<file path="config.mk">
export PLATFORM = asap7
export DESIGN_NAME = irq_trap_sequencer_flat
export DESIGN_NICKNAME = d
export VERILOG_FILES = /design/src/rtl/irq_trap_sequencer_pkg.sv /design/src/rtl/irq_trap_sequencer_if.sv /design/src/rtl/irq_trap_sequencer_irq_sync.sv /design/src/rtl/irq_trap_sequencer.sv /design/src/flat_wrapper.sv
export SDC_FILE = /design/constraint.sdc
export NUM_CORES = 1
export LEC_CHECK = 0
export BUFFER_PORTS_ARGS = -buffer_cell BUFx4_ASAP7_75t_R
export CORE_ASPECT_RATIO = 1.4
export CORE_UTILIZATION = 50
export CORNER = WC
export DETAILED_ROUTE_END_ITERATION = 10
export PLACE_DENSITY = 0.89
export RECOVER_POWER = 100
export SLEW_MARGIN = 20
export SYNTH_ARGS = -nofsm -noshare
export SYNTH_HDL_FRONTEND = slang
export SYNTH_SLANG_ARGS = --single-unit
</file>
<file path="constraint.sdc">
# times in ps, capacitances in fF
create_clock -name clk -period 460 [get_ports clk]
set_clock_uncertainty 20 [all_clocks]
set_input_delay 69 -clock clk [delete_from_list [all_inputs] [get_ports clk]]
set_output_delay 69 -clock clk [all_outputs]
set_load 2 [all_outputs]
</file>
<file path="src/rtl/irq_trap_sequencer_pkg.sv">
// Shared machine-mode definitions: privilege levels, interrupt cause codes,
// trap sequencer state encoding and the fixed-priority cause picker.
package irq_trap_sequencer_pkg;

    localparam logic [1:0] M_MODE = 2'b11;
    localparam logic [1:0] S_MODE = 2'b01;
    localparam logic [1:0] U_MODE = 2'b00;

    localparam logic [5:0] CAUSE_MEI = 6'd11;
    localparam logic [5:0] CAUSE_MSI = 6'd3;
    localparam logic [5:0] CAUSE_MTI = 6'd7;

    typedef enum logic [1:0] {
        ST_IDLE  = 2'b00,
        ST_ARM   = 2'b01,
        ST_TAKE  = 2'b10,
        ST_FLUSH = 2'b11
    } trap_state_t;

    // masked = {MEI, MTI, MSI}; MEI > MSI > MTI
    function automatic logic [5:0] pick_cause(input logic [2:0] masked);
        logic [5:0] cause;
        cause = 6'd0;
        if (masked[2])
            cause = CAUSE_MEI;
        else if (masked[0])
            cause = CAUSE_MSI;
        else if (masked[1])
            cause = CAUSE_MTI;
        return cause;
    endfunction

endpackage

</file>
<file path="src/rtl/irq_trap_sequencer_if.sv">
// Interrupt request, CSR and pipeline-control bundle between the trap
// sequencer (slave) and the core/CSR side (master).
interface irq_trap_sequencer_if;

    logic        ext_irq_req;
    logic        tmr_irq_req;
    logic        sw_irq_req;
    logic        csr_meie;
    logic        csr_mtie;
    logic        csr_msie;
    logic        csr_rmie;
    logic        g_exception;
    logic        cmd_mret_ex;
    logic        jump_in_ex;
    logic        stall;
    logic [29:0] csr_mtvec_ex;

    logic [2:0]  irq_pend;
    logic        g_interrupt;
    logic [1:0]  g_interrupt_priv;
    logic [5:0]  irq_cause;
    logic        int_hold;
    logic        int_jump;
    logic [29:0] int_jump_adr;
    logic        int_flush;

    modport slave (
        input  ext_irq_req, tmr_irq_req, sw_irq_req,
        input  csr_meie, csr_mtie, csr_msie, csr_rmie,
        input  g_exception, cmd_mret_ex, jump_in_ex, stall, csr_mtvec_ex,
        output irq_pend, g_interrupt, g_interrupt_priv, irq_cause,
        output int_hold, int_jump, int_jump_adr, int_flush
    );

    modport master (
        output ext_irq_req, tmr_irq_req, sw_irq_req,
        output csr_meie, csr_mtie, csr_msie, csr_rmie,
        output g_exception, cmd_mret_ex, jump_in_ex, stall, csr_mtvec_ex,
        input  irq_pend, g_interrupt, g_interrupt_priv, irq_cause,
        input  int_hold, int_jump, int_jump_adr, int_flush
    );

endinterface

</file>
<file path="src/rtl/irq_trap_sequencer_irq_sync.sv">
// Multi-flop synchroniser for the asynchronous external IRQ level.
module irq_trap_sequencer_irq_sync #(
    parameter int SYNC_STAGES = 2
) (
    input  logic clk,
    input  logic rst_n,
    input  logic i_async,
    output logic o_sync
);

    logic [SYNC_STAGES-1:0] r_chain;

    always_ff @(posedge clk or negedge rst_n) begin
        if (!rst_n)
            r_chain <= '0;
        else
            r_chain <= {r_chain[SYNC_STAGES-2:0], i_async};
    end

    assign o_sync = r_chain[SYNC_STAGES-1];

endmodule

</file>
<file path="src/rtl/irq_trap_sequencer.sv">
// Machine-mode interrupt arbiter and trap-entry sequencer.
//   state    | meaning
//   ST_IDLE  | no trap in progress, watching take_ok
//   ST_ARM   | IF/ID held, waiting for a quiet EX to latch cause and target
//   ST_TAKE  | one-cycle trap pulse, PC redirect, flush starts
//   ST_FLUSH | flush held for the remaining FLUSH_CYCLES-1 cycles
module irq_trap_sequencer
    import irq_trap_sequencer_pkg::*;
#(
    parameter int SYNC_STAGES  = 2,
    parameter int FLUSH_CYCLES = 2
) (
    input logic                 clk,
    input logic                 rst_n,
    irq_trap_sequencer_if.slave bus
);

    localparam logic [3:0] FLUSH_LOAD = 4'(FLUSH_CYCLES - 1);

    trap_state_t r_state;
    trap_state_t w_state_nxt;
    logic [3:0]  r_cnt;
    logic [5:0]  r_irq_cause;
    logic [29:0] r_jump_adr;

    logic        w_ext_sync;
    logic [2:0]  w_pend;
    logic [2:0]  w_masked;
    logic        w_take_ok;
    logic [5:0]  w_cause;
    logic        w_latch;
    logic        w_load;
    logic        w_dec;
    logic        w_g_int;
    logic        w_hold;
    logic        w_jump;
    logic        w_flush;

    irq_trap_sequencer_irq_sync #(
        .SYNC_STAGES(SYNC_STAGES)
    ) u_ext_sync (
        .clk     (clk),
        .rst_n   (rst_n),
        .i_async (bus.ext_irq_req),
        .o_sync  (w_ext_sync)
    );

    assign w_pend    = {w_ext_sync, bus.tmr_irq_req, bus.sw_irq_req};
    assign w_masked  = w_pend & {bus.csr_meie, bus.csr_mtie, bus.csr_msie};
    assign w_take_ok = (|w_masked) & bus.csr_rmie;
    assign w_cause   = pick_cause(w_masked);

    always_comb begin
        w_state_nxt = r_state;
        w_latch     = 1'b0;
        w_load      = 1'b0;
        w_dec       = 1'b0;
        w_g_int     = 1'b0;
        w_hold      = 1'b0;
        w_jump      = 1'b0;
        w_flush     = 1'b0;
        case (r_state)
            ST_IDLE: begin
                // a same-cycle exception or mret owns the pipeline this cycle
                if (w_take_ok && !bus.g_exception && !bus.cmd_mret_ex)
                    w_state_nxt = ST_ARM;
            end
            ST_ARM: begin
                w_hold = 1'b1;
                if (!w_take_ok) begin
                    w_state_nxt = ST_IDLE;
                end else if (!bus.stall && !bus.jump_in_ex && !bus.g_exception) begin
                    w_latch     = 1'b1;
                    w_state_nxt = ST_TAKE;
                end
            end
            ST_TAKE: begin
                w_g_int     = 1'b1;
                w_jump      = 1'b1;
                w_flush     = 1'b1;
                w_hold      = 1'b1;
                w_load      = 1'b1;
                w_state_nxt = (FLUSH_CYCLES > 1) ? ST_FLUSH : ST_IDLE;
            end
            ST_FLUSH: begin
                w_flush = 1'b1;
                w_hold  = 1'b1;
                w_dec   = 1'b1;
                // the TAKE cycle already counted as the first flush cycle
                if (r_cnt <= 4'd1)
                    w_state_nxt = ST_IDLE;
            end
            default: w_state_nxt = ST_IDLE;
        endcase
    end

    always_ff @(posedge clk or negedge rst_n) begin
        if (!rst_n) begin
            r_state     <= ST_IDLE;
            r_cnt       <= 4'd0;
            r_irq_cause <= 6'd0;
            r_jump_adr  <= 30'd0;
        end else begin
            r_state <= w_state_nxt;
            if (w_load)
                r_cnt <= FLUSH_LOAD;
            else if (w_dec && (r_cnt != 4'd0))
                r_cnt <= r_cnt - 4'd1;
            if (w_latch) begin
                r_irq_cause <= w_cause;
                r_jump_adr  <= bus.csr_mtvec_ex;
            end
        end
    end

    assign bus.irq_pend         = w_pend;
    assign bus.g_interrupt      = w_g_int;
    assign bus.g_interrupt_priv = M_MODE;
    assign bus.irq_cause        = r_irq_cause;
    assign bus.int_hold         = w_hold;
    assign bus.int_jump         = w_jump;
    assign bus.int_jump_adr     = r_jump_adr;
    assign bus.int_flush        = w_flush;

endmodule
</file>
<file path="src/flat_wrapper.sv">
// flat-port wrapper written by rule: the top's interface ports become plain ports
module irq_trap_sequencer_flat import irq_trap_sequencer_pkg::*;
#(
    parameter int SYNC_STAGES  = 2,
    parameter int FLUSH_CYCLES = 2
)
  (clk, rst_n, bus_ext_irq_req, bus_tmr_irq_req, bus_sw_irq_req, bus_csr_meie, bus_csr_mtie, bus_csr_msie, bus_csr_rmie, bus_g_exception, bus_cmd_mret_ex, bus_jump_in_ex, bus_stall, bus_csr_mtvec_ex, bus_irq_pend, bus_g_interrupt, bus_g_interrupt_priv, bus_irq_cause, bus_int_hold, bus_int_jump, bus_int_jump_adr, bus_int_flush);
  irq_trap_sequencer_if bus_i ();
  input logic clk;
  input logic rst_n;
  input wire logic [$bits(bus_i.ext_irq_req)-1:0] bus_ext_irq_req;
  input wire logic [$bits(bus_i.tmr_irq_req)-1:0] bus_tmr_irq_req;
  input wire logic [$bits(bus_i.sw_irq_req)-1:0] bus_sw_irq_req;
  input wire logic [$bits(bus_i.csr_meie)-1:0] bus_csr_meie;
  input wire logic [$bits(bus_i.csr_mtie)-1:0] bus_csr_mtie;
  input wire logic [$bits(bus_i.csr_msie)-1:0] bus_csr_msie;
  input wire logic [$bits(bus_i.csr_rmie)-1:0] bus_csr_rmie;
  input wire logic [$bits(bus_i.g_exception)-1:0] bus_g_exception;
  input wire logic [$bits(bus_i.cmd_mret_ex)-1:0] bus_cmd_mret_ex;
  input wire logic [$bits(bus_i.jump_in_ex)-1:0] bus_jump_in_ex;
  input wire logic [$bits(bus_i.stall)-1:0] bus_stall;
  input wire logic [$bits(bus_i.csr_mtvec_ex)-1:0] bus_csr_mtvec_ex;
  output wire logic [$bits(bus_i.irq_pend)-1:0] bus_irq_pend;
  output wire logic [$bits(bus_i.g_interrupt)-1:0] bus_g_interrupt;
  output wire logic [$bits(bus_i.g_interrupt_priv)-1:0] bus_g_interrupt_priv;
  output wire logic [$bits(bus_i.irq_cause)-1:0] bus_irq_cause;
  output wire logic [$bits(bus_i.int_hold)-1:0] bus_int_hold;
  output wire logic [$bits(bus_i.int_jump)-1:0] bus_int_jump;
  output wire logic [$bits(bus_i.int_jump_adr)-1:0] bus_int_jump_adr;
  output wire logic [$bits(bus_i.int_flush)-1:0] bus_int_flush;
  assign bus_i.ext_irq_req = bus_ext_irq_req;
  assign bus_i.tmr_irq_req = bus_tmr_irq_req;
  assign bus_i.sw_irq_req = bus_sw_irq_req;
  assign bus_i.csr_meie = bus_csr_meie;
  assign bus_i.csr_mtie = bus_csr_mtie;
  assign bus_i.csr_msie = bus_csr_msie;
  assign bus_i.csr_rmie = bus_csr_rmie;
  assign bus_i.g_exception = bus_g_exception;
  assign bus_i.cmd_mret_ex = bus_cmd_mret_ex;
  assign bus_i.jump_in_ex = bus_jump_in_ex;
  assign bus_i.stall = bus_stall;
  assign bus_i.csr_mtvec_ex = bus_csr_mtvec_ex;
  assign bus_irq_pend = bus_i.irq_pend;
  assign bus_g_interrupt = bus_i.g_interrupt;
  assign bus_g_interrupt_priv = bus_i.g_interrupt_priv;
  assign bus_irq_cause = bus_i.irq_cause;
  assign bus_int_hold = bus_i.int_hold;
  assign bus_int_jump = bus_i.int_jump;
  assign bus_int_jump_adr = bus_i.int_jump_adr;
  assign bus_int_flush = bus_i.int_flush;
  irq_trap_sequencer #(.SYNC_STAGES(SYNC_STAGES), .FLUSH_CYCLES(FLUSH_CYCLES)) u_core (.clk(clk), .rst_n(rst_n), .bus(bus_i));
endmodule
</file>
# == Word-level counts from Yosys, hierarchy flattened ==
# Index checks and enable logic that the tools add are counted.
# Widths: inputs -> output; s select.
# word_totals
inputBits,43
wordCells,48
output_inout_bits,45
regBits,44
# classes
bitwise_logic,2
addsub,1
n_reduce_logical,16
mux,17
n_lt_le_gt_ge,1
eq_ne,6
# ops
op,count
$mux 6,2
$mux 2,4
$mux 4,2
$pmux 2 s4,1
$mux 1,7
$reduce_or 3->1,2
$logic_and 1x1->1,5
$eq 2x2->1 const B,2
$le 4x1->1 const B,1
$logic_not 1->1,4
$ne 2x1->1 const B,2
$reduce_bool 4->1,1
$sub 4x1->4 const B,1
$and 3x3->3,1
$mux 3,1
$ne 3x3->1 const B,1
$reduce_and 3->1,1
$eq 2x1->1 const B,1
$logic_not 2->1,1
$reduce_bool 2->1,1
$reduce_or 2->1,1
$and 1x1->1,1

# == Logic depth before layout (Yosys ltp) ==
# Gate-level depths: netlist of run 1.
# depth
word_depth,7
mapped_depth,6
mapped_depth_nobuf,4

# == Cells and area by module ==
# Synthesis of run 1 repeated with hierarchy kept, for this count alone.
# hier_totals
hier_cells,197
hier_area_um2,28.460
# by_module_without_submodules
mod,area_per_inst_um2,instances,seq_area_each_um2,cells_each
irq_trap_sequencer,27.512,1,14.784,192
irq_trap_sequencer_irq_sync,0.948,1,0.758,5

# == Worst setup path before layout of run 1 ==
# Ideal clock, no wire load.
# synth_timing
path_kind,reg2reg
startpoint,register u_core.r_state[1]
endpoint,"register u_core.r_jump_adr[10], in the netlist u_core.bus.int_jump_adr[10]"
required_ps,405.9
period_less_slack_ps,404.5
setup_ps,34.1
t_arrival_ps,350.4
n_path_buf,2
stages_incl_launch_ff,7
slack_ps,55.5
path_cell_list,DFFASRHQNx1 -> BUFx6f -> NAND2x2 -> OR5x2 -> NOR2x2 -> BUFx6f -> OA21x2
# synth_between
elab_chain_cells,2
# synth_rtl
item,line,rtl
start: declaration,irq_trap_sequencer.sv:20,trap_state_t r_state;
start signal: assignment,irq_trap_sequencer.sv:104,r_state <= w_state_nxt;
$eq 2x1->1,irq_trap_sequencer.sv:62,case (r_state)
$mux 1,irq_trap_sequencer.sv:62,
end signal: assignment,irq_trap_sequencer.sv:111,r_jump_adr <= bus.csr_mtvec_ex;
end: declaration,irq_trap_sequencer.sv:24,logic [29:0] r_jump_adr;
# No other way between the ends.
# A chain may end at the register's enable or synchronous reset.

# == Final worst setup path of run 1 ==
# layout_timing
startpoint,register u_core.r_state[1]
endpoint,"register u_core.r_jump_adr[28], in the netlist u_core.bus.int_jump_adr[28]"
# The elaborated chain is that of the path after synthesis.

==> results of run 1 <==
-- cell families after synthesis --
family	Yosys count
compound gates	44
buf+inv	63
flops	41
simple gates	49
other cells	2
-- critical path, stage by stage, from the launching register on --
cell         delay [ps]
DFFASRHQNx1          97
BUFx2                39
NAND2x2              14
OR5x2                99
NOR2x2               34
BUFx6f               56
OA21x2               43
-- per-stage QoR --
step / total power [mW] / hold slack [ps] / instance area [um^2]
6_report: 0.3765 / 6.956 / 41.06
5_1_grt: 0.3906 / 1.700 / 41.06
4_1_cts: 0.3792 / 3.517 / 41.01
3_5_place_dp: 0.3293 / 49.61 / 39.88
3_3_place_gp: 0.3270 / 48.29 / 39.88
2_1_floorplan: 0.2469 / 20.75 / 30.81
-- where the power goes --
group	switching [mW]	internal, mW	leakage [nW]	total [mW]
Combinational	0.0786	0.104	325	0.183
Sequential	0.0125	0.131	93.3	0.144
Clock	0.0253	0.0246	14.1	0.0499
Total	0.116	0.260	433	0.376
-- routing by layer --
metal	up-vias	GRT usage [%]	part of all wire [%]
M7	-	0	0
M1	834	-	-
M3	147	17.23	51
M5	0	3.467	6.1
M2	1135	17.00	31
M4	54	4.883	12
M6	0	0	0
-- registers in the layout, indices dropped and copies added, names as in the netlist --
signal,cells
u_core.bus.int_jump_adr,30
u_core.r_cnt,4
u_core.bus.irq_cause,3
u_core.r_state,2
u_core.u_ext_sync.r_chain,2
-- worst paths after layout --
| path | endpoint | from | cells past startpoint |
|---|---|---|---|
| min in group asynchronous | u_core.bus.int_jump_adr[8] | rst_n | 2 |
| setup reg to reg | u_core.bus.int_jump_adr[28] | u_core.r_state[1] | 6 |
| max in group asynchronous | u_core.bus.int_jump_adr[26] | rst_n | 2 |
| hold / removal | u_core.r_state[0] | bus_g_exception | 3 |
| hold reg to reg | u_core.u_ext_sync.r_chain[1] | u_core.u_ext_sync.r_chain[0] | 1 |
| setup / recovery | u_core.bus.int_jump_adr[28] | u_core.r_state[1] | 6 |
-- cells in the mapped netlist, drive strengths merged --
master      n  area share (%)
AND2        4             1.2
AND3        1            0.30
AND4        1            0.35
AO21        4             1.2
AO22        1            0.45
AOI21       2            0.81
AOI22       2             1.0
AOI221      1            0.71
BUF        20             6.8
DFFASRHQN  41              54
INV        43             6.6
NAND2       2            0.81
NOR2        2            0.81
NOR3        2             1.1
OA21       30              11
OA211       1            0.40
OA22        1            0.50
OAI21       2            0.81
OR2         1            0.30
OR3        32             9.7
OR4         2            0.71
OR5         2            0.86
TIEHI       1            0.15
TIELO       1            0.15
-- layout make-up --
cell class,count,area (um^2)
fill,298,15.72
tie,45,1.968
clock buffer,8,0.8456
timing repair buffer,95,9.448
tap,66,1.925
multi-input combinational,93,9.433
sequential,41,15.54
inverter,43,1.895
-- what timing repair did --
item / 4_1_cts / 5_1_grt
gates resized for setup: 0 / 1
hold endpoints to repair: 42 / 1
hold buffers: 3 / 1
setup buffers: 1 / 0
setup endpoints to repair: 2 / 2
==> flow_metrics.env, run 1 <==
export IMPL_outcome="completed"
export IMPL_leakage_nw=432.6
export IMPL_timing_fmax_mhz=2301
export IMPL_post_drt_wl_per_cell_um=1.581
export IMPL_hp_class="in2reg"
export IMPL_layout_common_cells="BUFx4, TIEHIx1, INVx1, DFFASRHQNx1, OR3x1"
export IMPL_finalWorstSetupSlack_ps=25.44
export IMPL_grt_util_all_layers_pct=8.614
export IMPL_synth_compound_area_share_pct=16.48
export IMPL_final_nets=367
export IMPL_yosys_area_share_simple_pct=16.13
export IMPL_syn_inst=199
export IMPL_drv_slew=0
export IMPL_worstSkewPairLatency_ps=79
export IMPL_rsz0062_at_grt="false"
export IMPL_powerDensity_mw_per_mm2=9169
export IMPL_drc_errors=0
export IMPL_first_iter_violations=7
export IMPL_wl_m2_um=193
export IMPL_final_common_cell="BUFx4"
export IMPL_core_um2=56.77
export IMPL_num_antenna_cells=0
export IMPL_tritoncts="built"
export IMPL_min_period_ps=434.6
export IMPL_die_w_um=8.428
export IMPL_routed_via_density=5.550
export IMPL_routed_wl_um=618
export IMPL_dpl_worst_slack_ps=42.39
export IMPL_hold_violations=0
export IMPL_path_max_fanout=30
export IMPL_layout_drive_gt1_share_pct=44.31
export IMPL_path_clk_slew_ps=55
export IMPL_start_util_pct=50.95
export IMPL_synth_comb_area_leader="compound AO/OA/AOI/OAI gates"
export IMPL_h_tree_depth=2
export IMPL_finalCritPeriodShare_pct=94.47
export IMPL_yosys_warnings=1
export IMPL_yosys_area_share_adder_pct=0
export IMPL_dr_total_vias=2170
export IMPL_dr_wl_m4_um=72
export IMPL_critPathArrivalTime_ps=465
export IMPL_ant_nets=0
export IMPL_start_kind="flip-flop"
export IMPL_wl_m3_um=314
export IMPL_synth_seq_area_share_pct=53.73
export IMPL_yosysUniqueCellTypes=29
export IMPL_io_pins=88
export IMPL_layoutNonFillerInstCount=391
export IMPL_cts_sinks=41
export IMPL_grt_pass1_vias=2170
export IMPL_cap_violations=0
export IMPL_maxSlewHeadroom_pct=15.81
export IMPL_utilization_pct=72.32
export IMPL_ff2ff_setup_slack_ps=25
export IMPL_tns_ps=0
export IMPL_worst_pin_slew_ps=269.4
export IMPL_grt_overflow=0
export IMPL_post_synth_instance_area_um2=28.93
export IMPL_area_growth_pct=41.93
export IMPL_crit_type="reg2reg"
export IMPL_gp_congestion=0.5353
export IMPL_setup_viol_count_final=0
export IMPL_grt_max_degree=42
export IMPL_placed_cells=378
export IMPL_peakVddDrop_mv=2.466
export IMPL_cp_required_ps=491
export IMPL_critPathCaptureType="flip-flop"
export IMPL_yosys_register_bits=41
export IMPL_clock_root_buffer="BUFx2"
export IMPL_synthXorXnorAreaFrac_pct=0
export IMPL_clockBufferDepth=2
export IMPL_num_rows=33
export IMPL_synth_area_per_cell_um2=0.1454
export IMPL_die_area_um2=92.70
export IMPL_die_y_um=11.00
export IMPL_grt_pass1_wl_um=1003
export IMPL_firstDrtPassIters=4
export IMPL_dpl_hpwl_um=482.7
export IMPL_cts_buffers=5
export IMPL_portBuffers=83
Note: power is estimated with default switching activity, not from simulation.
==> run 2, diff against run 1 <==
Settings changed: ABC_AREA set to 1, CORE_UTILIZATION 50 to 52, PLACE_DENSITY 0.89 to 0.9.
Clock period 460 ps to 495 ps, I/O delays scaled along.
==> run 2 against run 1 <==
Compared with the run above:
- synthesized cell count grew 23%
- sequential share of layout area shrank 4.7 points
- combinational power shrank 5%
- clock power shrank 20%
- first-iteration DRC count grew 130%
- total power shrank 13%
- critical endpoint is now u_core.bus.int_jump_adr[25]
==> flow_metrics.env, run 2 <==
export IMPL_outcome="completed"
export IMPL_worstSkewPairLatency_ps=78
export IMPL_core_um2=64.30
export IMPL_hold_violations=0
export IMPL_multiInputGateArea_um2=11.87
export IMPL_cts_resized=0
export IMPL_yosysMostFrequentCell="INVx1"
export IMPL_firstDrtPassIters=2
export IMPL_largest_register_ffs=30
export IMPL_cap_violations=0
export IMPL_ant_nets=0
export IMPL_post_synth_instance_area_um2=34.03
export IMPL_maxSlewHeadroom_pct=13.31
export IMPL_synth_commonest_cells="INVx1, OAI21x1, DFFASRHQNx1"
export IMPL_worst_hold_slack_ps=3.798
export IMPL_critPathArrivalTime_ps=512
export IMPL_power_net_switching_mw=0.1255
export IMPL_crit_type="reg2reg"
export IMPL_num_rows=35
export IMPL_post_drt_wl_per_cell_um=1.391
export IMPL_worst_pin_slew_ps=277.4
export IMPL_crit_slowest_cell="DFFASRHQNx1"
export IMPL_grt_max_degree=42
export IMPL_yosys_warnings=1
export IMPL_cp_required_ps=550
export IMPL_routed_via_density=5.175
export IMPL_final_area_um2=46.83
export IMPL_grt_pass1_vias=2527
export IMPL_crit_chain="INVx1 > NAND2x1 > NOR2x2 > NAND2x1 > BUFx2 > OAI21x1"
export IMPL_io_pins=88
export IMPL_power_frac_clock_pct=12.1
export IMPL_timing_fmax_mhz=2189
export IMPL_routed_wl_um=651
export IMPL_placed_cell_area_um2=44.08
export IMPL_pwr_share_comb_pct=52.7
export IMPL_hp_class="in2reg"
export IMPL_leakage_nw=512.1
export IMPL_die_area_um2=102.2
export IMPL_seqPwrFrac_pct=35.2
export IMPL_fillCellCount=338
export IMPL_min_period_ps=456.8
export IMPL_critical_path_top_delay_family="buffers and inverters"
export IMPL_yosysUniqueCellTypes=24
export IMPL_finalCritPeriodShare_pct=92.27
export IMPL_setup_viol_count_final=0
export IMPL_ff2ff_setup_slack_ps=38
export IMPL_clock_root_buffer="BUFx2"
export IMPL_final_common_cell="BUFx4"
export IMPL_cts_sinks=41
export IMPL_clockBufferDepth=2
export IMPL_yosys_register_bits=41
export IMPL_synth_async_reset_ratio_pct=100.0
export IMPL_synth_top_area_share_pct=45.67
export IMPL_first_iter_violations=16
export IMPL_path_max_fanout=20
export IMPL_critPathCaptureType="flip-flop"
export IMPL_peakVddDrop_mv=1.772
export IMPL_seq_area_um2=15.54
export IMPL_powerDensity_mw_per_mm2=7025
export IMPL_tns_ps=0
export IMPL_path_common_cell="NAND2x1"
export IMPL_internal_power_mw=0.2030
export IMPL_layout_drive_gt1_share_pct=36.43
export IMPL_synth_top_area_cell="DFFASRHQNx1"
export IMPL_synthTopCellsByArea="DFFASRHQNx1, OAI21x1, INVx1"
export IMPL_num_antenna_cells=0
export IMPL_die_w_um=8.836
export IMPL_portBuffers=83
export IMPL_utilization_pct=72.83
export IMPL_cts_buffers=5
export IMPL_dr_total_vias=2422
export IMPL_syn_inst=245
export IMPL_grt_util_all_layers_pct=8.224
export IMPL_die_y_um=11.57
export IMPL_critPathBufInv=2
export IMPL_grt_pass1_wl_um=1065
export IMPL_rsz0062_at_grt="false"
export IMPL_area_growth_pct=37.62
export IMPL_synth_ff_type="DFFASRHQNx1"
export IMPL_start_util_pct=52.93
export IMPL_final_nets=440
export IMPL_h_tree_depth=2
export IMPL_max_stage_delay_ps=120
export IMPL_synth_area_per_cell_um2=0.1389
export IMPL_synth_seq_area_share_pct=45.67
export IMPL_drc_errors=0
export IMPL_dpl_hpwl_um=513.1
export IMPL_drv_slew=0
export IMPL_grt_overflow=0
export IMPL_layout_common_cells="BUFx4, INVx1, OAI21x1, TIEHIx1, BUFx2"
export IMPL_switching_share_pct=38.14
export IMPL_gp_congestion=0.5230
export IMPL_start_kind="flip-flop"
export IMPL_path_clk_slew_ps=58
export IMPL_tritoncts="built"
-- run 2: changes by cell type after synthesis, sizes merged, moves of 5 or more --
cell	change
INV	+37
NAND2	+7
NOR2	+5
OA21	-30
OAI21	+68
OR3	-30
-- run 2: power groups by stage --
stage                     Combinational, mW  Clock, mW  Sequential (mW)
final                                 0.173     0.0397            0.116
after global routing                  0.183     0.0423            0.118
after CTS                             0.175     0.0406            0.116
after detailed placement              0.173          0            0.119
after global placement                0.170          0            0.118
after floorplan                       0.113          0            0.117
-- run 2: metrics by stage --
stage	worst slack [ps]	total power, mW	instances
finish	38.24	0.3290	468
floorplan	130.3	0.2297	288
global route	20.04	0.3431	468
detailed placement	93.54	0.2915	429
global placement	98.24	0.2881	429
CTS	47.26	0.3320	455
-- run 2: cell type report --
type                            instances  area share [%]
Inverter                               80           7.597
Tap cell                               70           4.359
Tie cell                               45           4.203
Sequential cell                        41           33.19
Clock buffer                            7           1.308
Timing Repair Buffer                  120           23.85
Multi-Input combinational cell        104           25.34
Clock inverter                          1          0.1557
-- run 2: cells by family (layout without fill, tap and decap cells) --
| logic type | count (synthesis) | count (layout) | share of synthesized area (%) |
|---|---|---|---|
| and+or+nand+nor | 27 | 27 | 9.083 |
| AOI/OAI and AO/OA | 77 | 77 | 26.14 |
| buffers and inverters | 98 | 208 | 18.85 |
| other | 2 | 45 | 0.2571 |
| DFF | 41 | 41 | 45.67 |
-- run 2: repair_timing --
| item | in CTS | in global routing |
|---|---|---|
| hold buffers | 18 | 13 |
| setup buffers | 0 | 0 |
| hold endpoints to repair | 58 | 13 |
-- run 2: worst paths after layout --
path                                               from                      endpoint  cells after the start
setup / recovery                      u_core.r_state[0]   u_core.bus.int_jump_adr[25]                      6
hold / removal                     bus_csr_mtvec_ex[23]   u_core.bus.int_jump_adr[23]                      3
setup reg to reg                      u_core.r_state[0]   u_core.bus.int_jump_adr[25]                      6
hold reg to reg            u_core.u_ext_sync.r_chain[0]  u_core.u_ext_sync.r_chain[1]                      1
max in group asynchronous                         rst_n               u_core.r_cnt[0]                      2
min in group asynchronous                         rst_n   u_core.bus.int_jump_adr[25]                      2
-- run 2: per-layer routing --
| layer | global-route usage [%] | wire length (um) | up-vias |
|---|---|---|---|
| M1 | - | - | 974 |
| M2 | 12.40 | 160 | 1236 |
| M3 | 19.46 | 374 | 143 |
| M4 | 3.084 | 57 | 69 |
| M5 | 4.895 | 59 | 0 |
| M6 | 0 | 0 | 0 |
| M7 | 0 | 0 | - |
-- run 2: worst reg2reg max path: stages (launching register included) --
cell and delay, ps:
DFFASRHQNx1 120, INVx1 48, NAND2x1 49, NOR2x2 33
NAND2x1 39, BUFx2 103, OAI21x1 43
==> run 3, diff against run 2 <==
Settings changed: BUFFER_PORTS_ARGS -buffer_cell BUFx4_ASAP7_75t_R to not set, CORE_UTILIZATION 52 to 35, DONT_BUFFER_PORTS set to 1, PLACE_DENSITY 0.9 to 0.59.
==> run 3 against run 2 <==
Compared with the run above:
- worst setup slack better by 11 ps
- non-clock buffer count decreased by 46
- via count down 5.1%
- final area decreased by 11%
- die area is 38% higher
- sequential power barely moved
- highest routed layer unchanged
==> flow_metrics.env, run 3 (synthesis results as in run 2) <==
export IMPL_timing_fmax_mhz=2241
export IMPL_wl_m3_um=337
export IMPL_cts_hold_buf=68
export IMPL_grt_pass1_wl_um=1039
export IMPL_power_net_switching_mw=0.1178
export IMPL_rsz0062_at_grt="false"
export IMPL_h_tree_depth=2
export IMPL_layout_common_cells="INVx1, BUFx2, OAI21x1, TIEHIx1, DFFASRHQNx1"
export IMPL_num_rows=42
export IMPL_grt_max_degree=33
export IMPL_pwr_share_comb_pct=43.2
export IMPL_hp_class="in2reg"
export IMPL_cts_buffers=5
export IMPL_hold_violations=0
export IMPL_final_common_cell="INVx1"
export IMPL_hold_depth=3
export IMPL_grt_pass1_vias=2342
export IMPL_fillCellCount=501
export IMPL_io_pins=88
export IMPL_first_iter_violations=24
export IMPL_maxSlewHeadroom_pct=31.72
export IMPL_peakVddDrop_mv=2.146
export IMPL_post_cts_setup_buffers=0
export IMPL_crit_type="reg2out"
export IMPL_seqPwrFrac_pct=40.6
export IMPL_final_area_um2=41.74
export IMPL_finalCritPeriodShare_pct=90.14
export IMPL_path_clk_slew_ps=35
export IMPL_path_max_fanout=5
export IMPL_reg2reg_depth=6
export IMPL_area_growth_pct=22.66
export IMPL_powerDensity_mw_per_mm2=6837
export IMPL_tritoncts="built"
export IMPL_tns_ps=0
export IMPL_outcome="completed"
export IMPL_worstSkewPairLatency_ps=80
export IMPL_firstDrtPassIters=2
export IMPL_drv_slew=0
export IMPL_placed_cell_area_um2=36.01
export IMPL_power_frac_clock_pct=16.2
export IMPL_worst_pin_slew_ps=218.5
export IMPL_grt_util_all_layers_pct=5.865
export IMPL_dr_wl_m4_um=59
export IMPL_critPathArrivalTime_ps=352
export IMPL_grt_overflow=0
export IMPL_largest_register_ffs=30
export IMPL_cap_violations=0
export IMPL_post_drt_wl_per_cell_um=1.477
export IMPL_dpl_hpwl_um=455
export IMPL_ant_nets=0
export IMPL_drc_errors=0
export IMPL_die_w_um=10.33
export IMPL_dr_total_vias=2298
export IMPL_critPathCaptureType="output port"
export IMPL_clockBufferDepth=2
export IMPL_routed_via_density=5.271
export IMPL_leakage_nw=367.2
export IMPL_worst_hold_slack_ps=5.167
export IMPL_power_mw=0.2854
export IMPL_gp_congestion=0.5148
export IMPL_layout_drive_gt1_share_pct=28.13
export IMPL_cp_required_ps=401
export IMPL_final_nets=394
export IMPL_cts_sinks=41
export IMPL_num_antenna_cells=0
export IMPL_min_period_ps=446.2
export IMPL_die_area_um2=141.2
export IMPL_setup_viol_count_final=0
export IMPL_die_y_um=13.67
export IMPL_internal_power_mw=0.1672
export IMPL_routed_wl_um=644
export IMPL_portBuffers=0
export IMPL_core_um2=93.69
export IMPL_start_util_pct=36.32
export IMPL_clock_root_buffer="BUFx4"
export IMPL_switching_share_pct=41.28
export IMPL_start_kind="flip-flop"
export IMPL_wl_m2_um=196
[run 3: worst paths after layout]
| path | start | slack, ps | end |
|---|---|---|---|
| setup / recovery | u_core.r_state[1] | 49 | bus_g_interrupt |
| hold / removal | bus_tmr_irq_req | 5 | u_core.bus.irq_cause[2] |
| setup reg to reg | u_core.r_state[0] | 54 | u_core.bus.int_jump_adr[18] |
| hold reg to reg | u_core.u_ext_sync.r_chain[0] | 48 | u_core.u_ext_sync.r_chain[1] |
| max in group asynchronous | rst_n | 275 | u_core.bus.int_jump_adr[1] |
| min in group asynchronous | rst_n | 17 | u_core.bus.int_jump_adr[21] |
[run 3: area by class of cell]
type                       count  area (um^2)  share of cell area [%]
tap                           84        2.449                   5.868
clock buffer                   7       0.7582                   1.816
sequential                    41        15.54                   37.23
inverter                      80        3.528                   8.453
multi-input combinational    104        11.93                   28.57
timing repair buffer          74        5.497                   13.17
tie                           45        1.968                   4.715
clock inverter                 1      0.07290                  0.1746
[run 3: worst max-delay path: stages, from the launching register on]
cell         delay, ps
DFFASRHQNx1        127
INVx1               64
NAND2x1             29
INVx1               51
[run 3: metal layers]
layer  global-route usage [%]  part of all wire (%)
M5                      2.746                   7.9
M4                      2.954                   9.2
M6                          0                     0
M2                      10.28                    30
M3                      12.71                    52
M7                          0                     0
[run 3: metrics by stage]
stage / instances / util (%) / worst slack [ps]
2_1_floorplan: 288 / - / 130.3
4_1_cts: 435 / 44.69 / 71.96
3_3_place_gp: 359 / 38.44 / 90.81
6_report: 436 / 44.55 / 48.79
5_1_grt: 436 / 44.55 / 36.69
3_5_place_dp: 359 / 38.44 / 83.06
[run 3: power groups by stage]
| stage | Clock, mW | Sequential, mW | Combinational, mW |
|---|---|---|---|
| 2_1_floorplan | 0 | 0.117 | 0.113 |
| 3_3_place_gp | 0 | 0.118 | 0.116 |
| 3_5_place_dp | 0 | 0.118 | 0.117 |
| 4_1_cts | 0.0479 | 0.116 | 0.126 |
| 5_1_grt | 0.0500 | 0.117 | 0.132 |
| 6_report | 0.0463 | 0.116 | 0.123 |
